$ cat config.mk
export PLATFORM = asap7
export DESIGN_NAME = calc_arbiter
export DESIGN_NICKNAME = d
export VERILOG_FILES = /design/src/rtl/calc_arbiter.sv
export SDC_FILE = /design/constraint.sdc
export NUM_CORES = 1
export LEC_CHECK = 0
export BUFFER_PORTS_ARGS = -buffer_cell BUFx2_ASAP7_75t_R
export CORE_UTILIZATION = 54
export CORNER = BC
export DETAILED_ROUTE_END_ITERATION = 16
export GPL_TIMING_DRIVEN = 1
export PLACE_DENSITY = 0.89
export SYNTH_ARGS = -nofsm -noshare
export SYNTH_HDL_FRONTEND = slang
export SYNTH_SLANG_ARGS = --single-unit
$ cat constraint.sdc
# times in ps, capacitances in fF
create_clock -name clock_i -period 230 [get_ports clock_i]
set_input_delay 23 -clock clock_i [delete_from_list [all_inputs] [get_ports clock_i]]
set_output_delay 23 -clock clock_i [all_outputs]
set_load 10 [all_outputs]
$ cat src/rtl/calc_arbiter.sv
// Two-client round-robin sequencer in front of a shared calculator datapath.
// Optional CALC_STATS_EN adds saturating operation/timeout counters.
module calc_arbiter #(
  parameter int width   = 8,
  parameter int TIMEOUT = 64
) (
  input  logic               clock_i,
  input  logic               reset_i,
  input  logic               req0_i,
  input  logic [width-1:0]   a0_i,
  input  logic [width-1:0]   b0_i,
  input  logic [1:0]         fct0_i,
  output logic               ack0_o,
  output logic [2*width-1:0] res0_o,
  output logic [2*width-1:0] rem0_o,
  output logic               valid0_o,
  input  logic               req1_i,
  input  logic [width-1:0]   a1_i,
  input  logic [width-1:0]   b1_i,
  input  logic [1:0]         fct1_i,
  output logic               ack1_o,
  output logic [2*width-1:0] res1_o,
  output logic [2*width-1:0] rem1_o,
  output logic               valid1_o,
  output logic               calc_start_o,
  output logic [width-1:0]   calc_a_o,
  output logic [width-1:0]   calc_b_o,
  output logic [1:0]         calc_fct_o,
  input  logic [2*width-1:0] calc_res_i,
  input  logic [2*width-1:0] calc_rem_i,
  input  logic               calc_done_i,
  output logic               busy_o,
`ifdef CALC_STATS_EN
  output logic [15:0]        ops_cnt_o,
  output logic [15:0]        tmo_cnt_o,
`endif
  output logic               timeout_o
);

  localparam int CNT_W = $clog2(TIMEOUT);
  localparam logic [CNT_W-1:0] CNT_LAST = CNT_W'(TIMEOUT - 1);

  typedef enum logic [1:0] {S_IDLE, S_START, S_WAIT, S_RELEASE} state_t;

  state_t             state_q, state_d;
  logic               ptr_q, ptr_d;
  logic               gnt_q, gnt_d;
  logic [CNT_W-1:0]   cnt_q, cnt_d;
  logic [1:0]         ack_q, ack_d;
  logic [1:0]         valid_q, valid_d;
  logic               start_q, start_d;
  logic               timeout_q, timeout_d;
  logic               busy_q, busy_d;
  logic [width-1:0]   calc_a_q, calc_a_d, calc_b_q, calc_b_d;
  logic [1:0]         calc_fct_q, calc_fct_d;
  logic [2*width-1:0] res0_q, res0_d, rem0_q, rem0_d;
  logic [2*width-1:0] res1_q, res1_d, rem1_q, rem1_d;

  logic any_req;
  logic gnt_sel;

  // On a tie the client that was not served last wins.
  assign any_req = req0_i | req1_i;
  assign gnt_sel = (req0_i & req1_i) ? ~ptr_q : req1_i;

  // NOTE: sequential state uses non-blocking assignments so every register
  // samples the pre-edge values regardless of process ordering.
  always_ff @(posedge clock_i) begin
    if (!reset_i) state_q <= S_IDLE;
    else          state_q <= state_d;
  end

  always_comb begin
    state_d = state_q;
    case (state_q)
      S_IDLE:    if (any_req) state_d = S_START;
      S_START:   state_d = S_WAIT;
      S_WAIT:    if (calc_done_i || cnt_q == CNT_LAST) state_d = S_RELEASE;
      S_RELEASE: if (!calc_done_i) state_d = S_IDLE;
      default:   state_d = S_IDLE;
    endcase
  end

  // NOTE: every output of this block gets a default first, so no path
  // through the case statement can infer a latch.
  always_comb begin
    ptr_d      = ptr_q;
    gnt_d      = gnt_q;
    cnt_d      = cnt_q;
    ack_d      = 2'b00;
    valid_d    = 2'b00;
    start_d    = 1'b0;
    timeout_d  = 1'b0;
    busy_d     = (state_d != S_IDLE);
    calc_a_d   = calc_a_q;
    calc_b_d   = calc_b_q;
    calc_fct_d = calc_fct_q;
    res0_d     = res0_q;
    rem0_d     = rem0_q;
    res1_d     = res1_q;
    rem1_d     = rem1_q;
    case (state_q)
      S_IDLE: begin
        if (any_req) begin
          gnt_d          = gnt_sel;
          ptr_d          = gnt_sel;
          ack_d[gnt_sel] = 1'b1;
          start_d        = 1'b1;
          calc_a_d       = gnt_sel ? a1_i   : a0_i;
          calc_b_d       = gnt_sel ? b1_i   : b0_i;
          calc_fct_d     = gnt_sel ? fct1_i : fct0_i;
        end
      end
      S_START: cnt_d = '0;
      S_WAIT: begin
        cnt_d = cnt_q + CNT_W'(1);
        if (calc_done_i || cnt_q == CNT_LAST) begin
          valid_d[gnt_q] = 1'b1;
          timeout_d      = !calc_done_i;
          if (gnt_q) begin
            res1_d = calc_done_i ? calc_res_i : '0;
            rem1_d = calc_done_i ? calc_rem_i : '0;
          end else begin
            res0_d = calc_done_i ? calc_res_i : '0;
            rem0_d = calc_done_i ? calc_rem_i : '0;
          end
        end
      end
      default: ;
    endcase
  end

  // NOTE: the datapath registers are reset too, because results and latched
  // operands must read as zero after reset, not merely be flagged invalid.
  always_ff @(posedge clock_i) begin
    if (!reset_i) begin
      ptr_q      <= 1'b1;
      gnt_q      <= 1'b0;
      cnt_q      <= '0;
      ack_q      <= 2'b00;
      valid_q    <= 2'b00;
      start_q    <= 1'b0;
      timeout_q  <= 1'b0;
      busy_q     <= 1'b0;
      calc_a_q   <= '0;
      calc_b_q   <= '0;
      calc_fct_q <= '0;
      res0_q     <= '0;
      rem0_q     <= '0;
      res1_q     <= '0;
      rem1_q     <= '0;
    end else begin
      ptr_q      <= ptr_d;
      gnt_q      <= gnt_d;
      cnt_q      <= cnt_d;
      ack_q      <= ack_d;
      valid_q    <= valid_d;
      start_q    <= start_d;
      timeout_q  <= timeout_d;
      busy_q     <= busy_d;
      calc_a_q   <= calc_a_d;
      calc_b_q   <= calc_b_d;
      calc_fct_q <= calc_fct_d;
      res0_q     <= res0_d;
      rem0_q     <= rem0_d;
      res1_q     <= res1_d;
      rem1_q     <= rem1_d;
    end
  end

`ifdef CALC_STATS_EN
  logic [15:0] ops_cnt_q, tmo_cnt_q;

  // Counters step on the same edge that raises valid/timeout, saturating.
  always_ff @(posedge clock_i) begin
    if (!reset_i) begin
      ops_cnt_q <= '0;
      tmo_cnt_q <= '0;
    end else begin
      if ((|valid_d) && ops_cnt_q != 16'hFFFF) ops_cnt_q <= ops_cnt_q + 16'd1;
      if (timeout_d && tmo_cnt_q != 16'hFFFF)  tmo_cnt_q <= tmo_cnt_q + 16'd1;
    end
  end

  assign ops_cnt_o = ops_cnt_q;
  assign tmo_cnt_o = tmo_cnt_q;
`endif

  assign ack0_o       = ack_q[0];
  assign ack1_o       = ack_q[1];
  assign valid0_o     = valid_q[0];
  assign valid1_o     = valid_q[1];
  assign res0_o       = res0_q;
  assign rem0_o       = rem0_q;
  assign res1_o       = res1_q;
  assign rem1_o       = rem1_q;
  assign calc_start_o = start_q;
  assign calc_a_o     = calc_a_q;
  assign calc_b_o     = calc_b_q;
  assign calc_fct_o   = calc_fct_q;
  assign busy_o       = busy_q;
  assign timeout_o    = timeout_q;

endmodule

==> results of run 1 <==
## registers in the layout, summed over array words and instances (netlist names), 2 cells and up
name        flops
cnt_q           6
rem0_o         16
rem1_o         16
state_q         2
res1_o         16
ack_q           2
res0_o         16
valid_q         2
calc_fct_o      2
calc_b_o        8
calc_a_o        8
## cells in the final DEF (no fill, tap or decap), types with 3 or more instances in the layout
cell type and n:
BUFx6f 7, AO32x1 65, AND5x1 64, INVx1 101, AND4x1 4, AO21x1 20
OAI21x1 3, BUFx2 181, DFFHQNx1 99, OA21x2 46, AND3x1 8, BUFx4 9
OA211x2 86, AND2x2 10, BUFx3 15, BUFx12 3, OR3x1 66, NAND2x1 3
## through the flow
stage	power [W]	instances	hold WS [ps]	setup slack [ps]	area (µm²)
3_3_place_gp	0.00124	858	45.7	37.2	91.0
2_1_floorplan	0.00115	670	41.3	39.5	80.9
3_5_place_dp	0.00125	858	46.7	33.9	91.0
6_report	0.00165	892	7.15	23.0	94.3
5_1_grt	0.00169	892	3.96	27.6	94.3
4_1_cts	0.00165	891	0.259	36.2	94.2
## final cells by class
| cell class | instances | share of cell area |
|---|---|---|
| sequential | 99 | 0.306 |
| multi-input combinational | 385 | 0.435 |
| clock inverter | 2 | 0.00186 |
| inverter | 101 | 0.0469 |
| timing repair buffer | 201 | 0.163 |
| clock buffer | 14 | 0.0187 |
| tap | 90 | 0.0278 |
## cells in the mapped netlist
library cell / instances
OA211x2: 86
NAND2x1: 3
OR4x1: 2
NOR3x1: 1
AO32x1: 65
OAI21x1: 3
AO221x1: 1
INVx1: 101
AO21x1: 20
AOI21x1: 1
BUFx6f: 5
AND2x2: 10
XNOR2x2: 1
OR3x2: 1
BUFx2: 79
BUFx3: 1
AND5x1: 64
NOR2x1: 2
OA21x2: 46
OR3x1: 66
AND3x1: 8
OR2x2: 1
DFFHQNx1: 99
AND4x1: 4
## metal layers
metal  vias up  wire [µm]  track usage  part of all wire
M1        2801          -            -                 -
M2        3849        629        0.267              0.31
M3         769        991        0.230              0.48
M4         129        324       0.0431              0.16
M5           0        103       0.0448             0.050
M6           0          0            0                 0
M7           -          0            0                 0
## logic make-up after synthesis
family                 Yosys count
AO/OA/AOI/OAI                  222
buffers and inverters          186
XOR/XNOR                         1
AND/OR/NAND/NOR                162
flip-flops                      99
## path summary, 6_finish.rpt
| path | from | end | slack, ps |
|---|---|---|---|
| max | state_q[1]$_SDFF_PN0_ | res0_o[6]$_SDFFE_PN0P_ | 23 |
| min reg2reg | cnt_q[4]$_SDFFE_PN0P_ | cnt_q[4]$_SDFFE_PN0P_ | 49 |
| min | calc_rem_i[14] | rem1_o[14]$_SDFFE_PN0P_ | 7 |
| max reg2reg | state_q[1]$_SDFF_PN0_ | res0_o[6]$_SDFFE_PN0P_ | 23 |
## worst max-delay path: stages, from the launching register on
cell      delay, ps
DFFHQNx1         50
BUFx3            26
OA21x2           20
BUFx6f           19
OA211x2          47
OR3x1            21
## report_power, final
part | switching [W] | leakage, nW | internal [W] | total (W)
Combinational | 0.000318 | 45.9 | 0.000178 | 0.000496
Sequential | 0.0000155 | 16.2 | 0.000721 | 0.000737
Clock | 0.000222 | 1.59 | 0.000199 | 0.000421
Total | 0.000556 | 63.6 | 0.00110 | 0.00165
==> out/qor.csv, run 1 <==
metric;value;unit
status;completed;
Fillers;707;
effective utilization at floorplan;0.546;
RSZ-0062 raised after global routing;no;
Max IR drop VDD;4340;µV
synthesized flop and latch total;99;
setup TNS;0;ps
P&R area growth vs syn;16.5;%
Final Net Count;870;
die width;14.2;µm
share of cells above drive strength 1;0.451;
Worst Setup End Kind;flip-flop;
CTS Root Cell;BUFx4;
Post-CTS Resized;0;
crit-path max FO;64;
top cell type by total area after synthesis;DFFHQNx1;
DR pass1 iterations;4;
Ports;162;
R2R depth;5;
ranking of synthesized cells by area;DFFHQNx1 (36%), OA211x2 (12%), AO32x1 (9.4%), AND5x1 (9.2%), OR3x1 (7.1%);
compound-cell area share of the yosys netlist;0.305;
Adder-Cell Fraction of Synth Area;0;
share of the synthesized area in the top cell type;0.357;
Simple-Gate Fraction of Synth Area;0.200;
Slew Viols, Final;0;
Vias per Instance;8.46;
largest net degree at the start of global routing;98;
vias in the first global route;6765;
Diodes inserted;0;
Util after Layout;0.636;
Worst-path clk slew;21;ps
GRT Util Overall;0.119;
DRC viols;0;
Iteration-0 DRC Markers;311;
post-route minimum period;207;ps
vias after detailed routing;7548;
Crit path arrival time;256;ps
largest family of logic cells by synthesized area;compound AO/OA/AOI/OAI gates;
slew margin rel.;0.666;
clk_skew;2.86;ps
first-pass GRT wire length;3180;µm
grt ovf;0;
# rows;45;
syn_area_per_cell;0.121;µm²
sequential area share after synthesis;0.357;
Sinks on Clock Net;99;
Crit Path Class;flip-flop to flip-flop;
DP HPWL;1300;µm
Worst Hold Class;input port to flip-flop;
YS warnings;1;
hold_buf cts;17;
H-tree depth;3;
Slew @ Worst Pin;107;ps
Worst Setup Start Kind;flip-flop;
setup bufs post-CTS;0;
routed len/inst;2.30;µm
worst skew pair latency;49;ps
Syn Nets;743;
total core area;148;µm²
Post-DRT Antenna Nets;0;
die height;14.2;µm
CTS tree;done;
multi-input logic area;41.0;µm²
port bufs;161;
total CTS buffers;9;
Die ar.;203;µm²
power per cell area;17500;nW/µm²
Max Buffers Root-to-Sink;2;
Final setup viols;0;
Hold Crit Depth;3;
Pleak;63.6;nW
Max-Cap Viols;0;
synthesized area;80.9;µm²
Reg area;28.9;µm²
Fin. Hold Viols;0;
fin crit share;0.900;
DRT Wirelength;2050;µm
routability congestion estimate;0.585;
Netlist cell types;24;
Cells after Synth;670;
xor and xnor fraction of the mapped netlist area;0.00198;
Max Clk Rate;4.83;GHz
Crit path required time;279;ps
Power figures use the tool's default switching activity.
==> inputs of run 2 (changes only) <==
--- a/config.mk
+++ b/config.mk
@@ -5,12 +5,16 @@
 export SDC_FILE = /design/constraint.sdc
 export NUM_CORES = 1
 export LEC_CHECK = 0
+export ABC_AREA = 1
 export BUFFER_PORTS_ARGS = -buffer_cell BUFx2_ASAP7_75t_R
-export CORE_UTILIZATION = 54
+export CELL_PAD_IN_SITES_DETAIL_PLACEMENT = 0
+export CELL_PAD_IN_SITES_GLOBAL_PLACEMENT = 1
+export CORE_UTILIZATION = 41
 export CORNER = BC
 export DETAILED_ROUTE_END_ITERATION = 16
 export GPL_TIMING_DRIVEN = 1
 export PLACE_DENSITY = 0.89
+export RECOVER_POWER = 100
 export SYNTH_ARGS = -nofsm -noshare
 export SYNTH_HDL_FRONTEND = slang
 export SYNTH_SLANG_ARGS = --single-unit
==> run 2 against run 1 <==
Effect of this change:
- die area is 17% higher
- register-to-register slack got worse by 12 ps
- count of clock-buffer cells in the layout increased by 1
- clock power grew 6.2%
- critical endpoint is now rem1_o[9]$_SDFFE_PN0P_
==> out/qor.csv, run 2 <==
metric;value;unit;change
status;completed;;
Vias per Instance;6.26;;-26%
Hold Startpoint;reset_i;;
Netlist cell types;24;;unchanged
synthesized flop and latch total;99;;unchanged
effective utilization at floorplan;0.418;;-0.128
Max-Cap Viols;0;;unchanged
Hold Crit Depth;3;;unchanged
Crit path required time;266;ps;-13 ps
placed instance area;86.2;µm²;-5.3%
top cell type by total area after synthesis;DFFHQNx1;;
setup bufs post-CTS;0;;unchanged
M4 Routed Length;153;µm;-53%
register share of total power;0.386;;-0.059
multi-input logic area;34.1;µm²;-17%
GRT Util Overall;0.0864;;-0.0331
Fillers;888;;+26%
RSZ-0062 raised after global routing;no;;
total CTS buffers;9;;unchanged
Slew @ Worst Pin;108;ps;+0.726 ps
DRT M2 WL;637;µm;+1.3%
hold_ws;5.37;ps;-1.79 ps
crit-path max FO;47;;-27%
CTS tree;done;;
Final Total Pwr;0.00204;W;+23%
CTS Root Cell;BUFx4;;
Post-DRT Antenna Nets;0;;unchanged
Slew Viols, Final;0;;unchanged
Crit Path Class;flip-flop to flip-flop;;
port bufs;161;;unchanged
Final Net Count;925;;+6.3%
syn_area_per_cell;0.121;µm²;about the same
R2R depth;7;;+2
Max Buffers Root-to-Sink;2;;unchanged
setup TNS;0;ps;unchanged
Cells after Synth;610;;-9.0%
DRC viols;0;;unchanged
slew margin rel.;0.663;;-0.00227
DR pass1 iterations;4;;unchanged
Cell Int Power;0.00123;W;+12%
DP HPWL;1150;µm;-12%
P&R area growth vs syn;30.2;%;
Reg area;28.9;µm²;about the same
FFs w/ async S/R, synth;0;;unchanged
worst setup path start;state_q[1]$_SDFF_PN0_;;
routability congestion estimate;0.569;;-2.9%
# rows;49;;+8.9%
Synth top cells by count;INVx1 (137), AOI21x1 (107), DFFHQNx1 (99);;
routed len/inst;1.74;µm;-24%
fin crit share;0.950;;+0.0501
share of the synthesized area in the top cell type;0.392;;+0.0348
grt ovf;0;;unchanged
sw frac;0.396;;+0.0597
Ports;162;;unchanged
YS warnings;1;;unchanged
Pleak;56.4;nW;-11%
H-tree depth;3;;unchanged
vias in the first global route;5914;;-13%
clk_skew;3.53;ps;+0.667 ps
share of cells above drive strength 1;0.368;;-0.0838
Max Clk Rate;4.58;GHz;-5.3%
Syn Nets;683;;-8.1%
ranking of synthesized cells by area;DFFHQNx1 (39%), AOI21x1 (17%), OAI21x1 (10%), OR4x1 (9.0%), INVx1 (8.1%);;
power per cell area;21300;nW/µm²;+21%
sequential area share after synthesis;0.392;;+0.0348
FF-to-FF Start;state_q[1]$_SDFF_PN0_;;
Fin. Hold Viols;0;;unchanged
Iteration-0 DRC Markers;111;;-64%
die height;15.4;µm;+8.2%
M3 wire length;804;µm;-19%
Comb pwr share;0.395;;+0.095
total core area;176;µm²;+19%
Sinks on Clock Net;99;;unchanged
vias after detailed routing;5978;;-21%
Main synth FF type;DFFHQNx1;;
first-pass GRT wire length;2740;µm;-14%
Crit path arrival time;255;ps;about the same
Max IR drop VDD;5280;µV;+22%
synthesized area;73.7;µm²;-8.9%
largest net degree at the start of global routing;68;;-31%
DRT Wirelength;1660;µm;-19%
worst skew pair latency;49;ps;about the same
Worst Setup Start Kind;flip-flop;;
count leader, synth;INVx1;;
Final setup viols;0;;unchanged
Worst-path clk slew;21;ps;about the same
commonest non-fill, non-tap cells in the layout;BUFx2 (269), INVx1 (136), AOI21x1 (107);;
post-route minimum period;219;ps;+11.5 ps
Die ar.;237;µm²;+17%
clock power share;0.219;;-0.035
Worst Hold Class;input port to flip-flop;;
Net Switching;0.000807;W;+45%
die width;15.4;µm;+8.2%
most common cell after layout, fill and taps aside;BUFx2;;
final instance area;96.0;µm²;+1.8%
Diodes inserted;0;;unchanged
Worst Setup End Kind;flip-flop;;
-- run 2: changes by cell type after synthesis, moves of 46 or more --
cell	delta
OA211x2	-85
OR4x1	+63
AOI21x1	+106
OAI21x1	+61
OR3x1	-66
AO32x1	-65
OA21x2	-46
AND5x1	-64
-- run 2: routing by layer --
layer  part of all wire  global-route usage  vias up
M4                0.092              0.0344       88
M7                    0                   0        -
M1                    -                   -     2459
M2                 0.38               0.187     3097
M3                 0.48               0.172      334
M6                    0                   0        0
M5                0.041              0.0280        0
-- run 2: cells by family (layout without fill, tap and decap cells) --
kind of cell / after synthesis / in the layout / share of synthesized area
compound gates: 196 / 196 / 0.303
flops: 99 / 99 / 0.392
buf+inv: 193 / 440 / 0.146
xor+xnor: 1 / 1 / 0.00218
simple gates: 120 / 120 / 0.156
fa+ha+maj: 1 / 1 / 0.00178
-- run 2: worst paths after layout --
check / to / slack [ps]
worst max-delay path: rem1_o[9]$_SDFFE_PN0P_ / 11
worst min-delay path: ack_q[1]$_SDFF_PN0_ / 5
worst max register to register: rem1_o[9]$_SDFFE_PN0P_ / 11
worst min register to register: res1_o[6]$_SDFFE_PN0P_ / 43
-- run 2: metrics by stage --
stage / worst slack [ps] / utilization / instances
floorplan: 59.5 / - / 610
global placement: 34.4 / 0.489 / 834
detailed placement: 29.5 / 0.489 / 834
CTS: 30.9 / 0.544 / 955
global route: 10.9 / 0.544 / 955
finish: 11.5 / 0.544 / 955
-- run 2: repair_timing --
item                      CTS  global route
gates resized for setup     0             0
hold endpoints to repair   88             0
hold buffers              105             0
-- run 2: layout make-up --
type,instances,share of cell area
Multi-Input combinational cell,318,0.356
Clock inverter,1,0.00106
Clock buffer,15,0.0210
Tap cell,98,0.0298
Inverter,139,0.0640
Sequential cell,99,0.301
Timing Repair Buffer,285,0.228
-- run 2: worst max-delay path, stage by stage (launching register included) --
cell	delay [ps]
DFFHQNx1	49
INVx1	23
NAND2x2	15
NOR2x1	17
AOI21x1	18
BUFx24	24
OAI21x1	15
AOI21x1	11
-- run 2: power groups by stage --
stage	combinational (W)	sequential (W)	clock, W
finish	0.000806	0.000787	0.000447
global route	0.000838	0.000790	0.000470
CTS	0.000806	0.000787	0.000452
detailed placement	0.000745	0.000814	0
global placement	0.000738	0.000812	0
floorplan	0.000640	0.000805	0
==> inputs of run 3 (changes only) <==
==> constraint.sdc (replaced) <==
# times in ps, capacitances in fF
create_clock -name clock_i -period 230 [get_ports clock_i]
set_input_delay 46 -clock clock_i [delete_from_list [all_inputs] [get_ports clock_i]]
set_output_delay 46 -clock clock_i [all_outputs]
set_load 10 [all_outputs]
==> run 3 against run 2 <==
Effect of this change:
- global-route usage down 0.63 points
- cell count down 11%
- critical path depth down 1
- first-iteration DRC count down 13%
- count of clock-buffer cells in the layout unchanged
- via count down 8.8%
- sequential share of layout area up 2.7 points
- maximum frequency up 5.7%
- register-to-register slack better by 12 ps
- flip-flop and latch count unchanged
- combinational power down 8.8%
- critical path type unchanged
- critical endpoint is now calc_b_o[6]$_SDFFE_PN0P_
- largest power group is now registers
==> out/qor.csv, run 3 (synthesized netlist as in run 2, its figures left out) <==
metric;value;unit;change
DRT Wirelength;1540;µm;-7.6%
die height;15.4;µm;unchanged
Crit path required time;270;ps;+4 ps
reg2reg setup slack;23;ps;+12 ps
Final Net Count;821;;-11%
CTS tree;done;;
die width;15.4;µm;unchanged
CP cell instances;NAND2x1 -> AOI21x1 -> INVx2 -> BUFx2 -> AO21x1 -> AOI21x1;;
most common cell after layout, fill and taps aside;BUFx2;;
RSZ-0062 raised after global routing;no;;
Post-DRT Antenna Nets;0;;unchanged
Max Buffers Root-to-Sink;2;;unchanged
Sinks on Clock Net;99;;unchanged
Critical Path Max Stage Delay;62;ps;+13 ps
hold_ws;9.83;ps;+4.46 ps
Worst-path clk slew;21;ps;about the same
clk_skew;3.10;ps;-0.430 ps
R2R depth;6;;-1
delay-heaviest family, CP;compound AO/OA/AOI/OAI gates;;
total core area;176;µm²;unchanged
commonest non-fill, non-tap cells in the layout;BUFx2 (165), INVx1 (136), AOI21x1 (107);;
M3 GRT Util;0.149;;-0.0229
first-pass GRT wire length;2550;µm;-7.0%
Final Total Pwr;0.00197;W;-3.6%
routability congestion estimate;0.564;;-0.90%
Max-Cap Viols;0;;unchanged
port bufs;161;;unchanged
Worst Hold Class;input port to flip-flop;;
Crit path arrival time;247;ps;-8 ps
H-tree depth;3;;unchanged
P&R area growth vs syn;19.4;%;
status;completed;;
Slew Viols, Final;0;;unchanged
power per cell area;22300;nW/µm²;+5.1%
total CTS buffers;9;;unchanged
worst skew pair latency;49;ps;about the same
hold_buf cts;0;;-100%
share of cells above drive strength 1;0.279;;-0.0887
GR peak layer;M2;;
grt ovf;0;;unchanged
Hold Startpoint;a1_i[3];;
DP HPWL;1140;µm;-0.78%
Die ar.;237;µm²;unchanged
Iteration-0 DRC Markers;97;;-13%
Fin. Hold Viols;0;;unchanged
Slew @ Worst Pin;117;ps;+9.56 ps
M2 Use GR;0.176;;-0.0110
Crit Path Class;flip-flop to flip-flop;;
FF-to-FF Start;state_q[0]$_SDFF_PN0_;;
DRC viols;0;;unchanged
largest net degree at the start of global routing;68;;unchanged
Hold Crit Depth;3;;unchanged
effective utilization at floorplan;0.418;;unchanged
Reg-to-Reg End;calc_b_o[6]$_SDFFE_PN0P_;;
Post-CTS Resized;0;;unchanged
# rows;49;;unchanged
slew margin rel.;0.634;;-0.0299
crit-path max FO;24;;-49%
setup TNS;0;ps;unchanged
Diodes inserted;0;;unchanged
Placed Instances;835;;+0.12%
Worst Setup Start Kind;flip-flop;;
Final setup viols;0;;unchanged
post-route minimum period;207;ps;-11.7 ps
Max Clk Rate;4.84;GHz;+5.7%
DR pass1 iterations;3;;-1
Bufs and invs on worst path;2;;unchanged
vias in the first global route;5453;;-7.8%
setup bufs post-CTS;0;;unchanged
Vias per Instance;6.41;;+2.4%
Worst Setup End Kind;flip-flop;;
fin crit share;0.899;;-0.0509
vias after detailed routing;5454;;-8.8%
Global Route M4 Usage;0.0391;;+0.00473
routed len/inst;1.80;µm;+3.7%
Max IR drop VDD;5050;µV;-4.3%
Slowest cell on crit path;DFFHQNx1;;
Hold EP;calc_a_o[3]$_SDFFE_PN0P_;;
Pleak;51.2;nW;-9.3%
Worst path most repeated cell;AOI21x1;;
CTS Root Cell;BUFx4;;
GRT Util Overall;0.0801;;-0.00629
CP Depth;6;;-1
Layout Cells excl Fill;851;;-11%
Ports;162;;unchanged
## run 3: changes by cell type in the layout (fill, tap and decap cells not counted), sizes merged
cell,before,now
BUF,300,196
## run 3: tightest hold or removal path, delay by kind of cell
family	cells	cell delay, ps
AO/OA/AOI/OAI	2	15
buffers and inverters	1	11
## run 3: power breakdown
group	switching (W)	leakage (nW)	total (W)	internal [W]
logic	0.000526	33.3	0.000735	0.000209
clock network	0.000223	1.76	0.000444	0.000221
registers	0.0000366	16.2	0.000788	0.000751
## run 3: worst max path at each step
stage / from / end / slack [ps]
final: state_q[0]$_SDFF_PN0_ / calc_b_o[6]$_SDFFE_PN0P_ / 23
after global placement: state_q[0]$_SDFF_PN0_ / cnt_q[4]$_SDFFE_PN0P_ / 34
after detailed placement: state_q[0]$_SDFF_PN0_ / cnt_q[1]$_SDFFE_PN0P_ / 33
after floorplan: state_q[1]$_SDFF_PN0_ / rem0_o[0]$_SDFFE_PN0P_ / 60
after CTS: state_q[1]$_SDFF_PN0_ / cnt_q[4]$_SDFFE_PN0P_ / 33
after global routing: state_q[1]$_SDFF_PN0_ / cnt_q[4]$_SDFFE_PN0P_ / 15
## run 3: stage by stage
step	utilization	cell area [µm²]	setup slack, ps
floorplan	-	73.7	59.5
global placement	0.487	86.0	34.4
detailed placement	0.487	86.0	32.6
CTS	0.499	88.1	33.0
global route	0.499	88.0	15.5
finish	0.499	88.0	23.2
## run 3: layer usage
metal | up-vias | share of wire | wire length (µm)
M3 | 309 | 0.45 | 692
M5 | 0 | 0.046 | 70
M2 | 2813 | 0.39 | 601
M1 | 2251 | - | -
M4 | 81 | 0.11 | 172
M7 | - | 0 | 0
M6 | 0 | 0 | 0
## run 3: area by class of cell
| type | count | area [µm²] |
|---|---|---|
| Fill cell | 952 | 88.5 |
| Timing Repair Buffer | 181 | 13.9 |
| Sequential cell | 99 | 28.9 |
| Clock inverter | 1 | 0.102 |
| Clock buffer | 15 | 2.01 |
| Multi-Input combinational cell | 318 | 34.1 |
| Tap cell | 98 | 2.86 |
| Inverter | 139 | 6.14 |
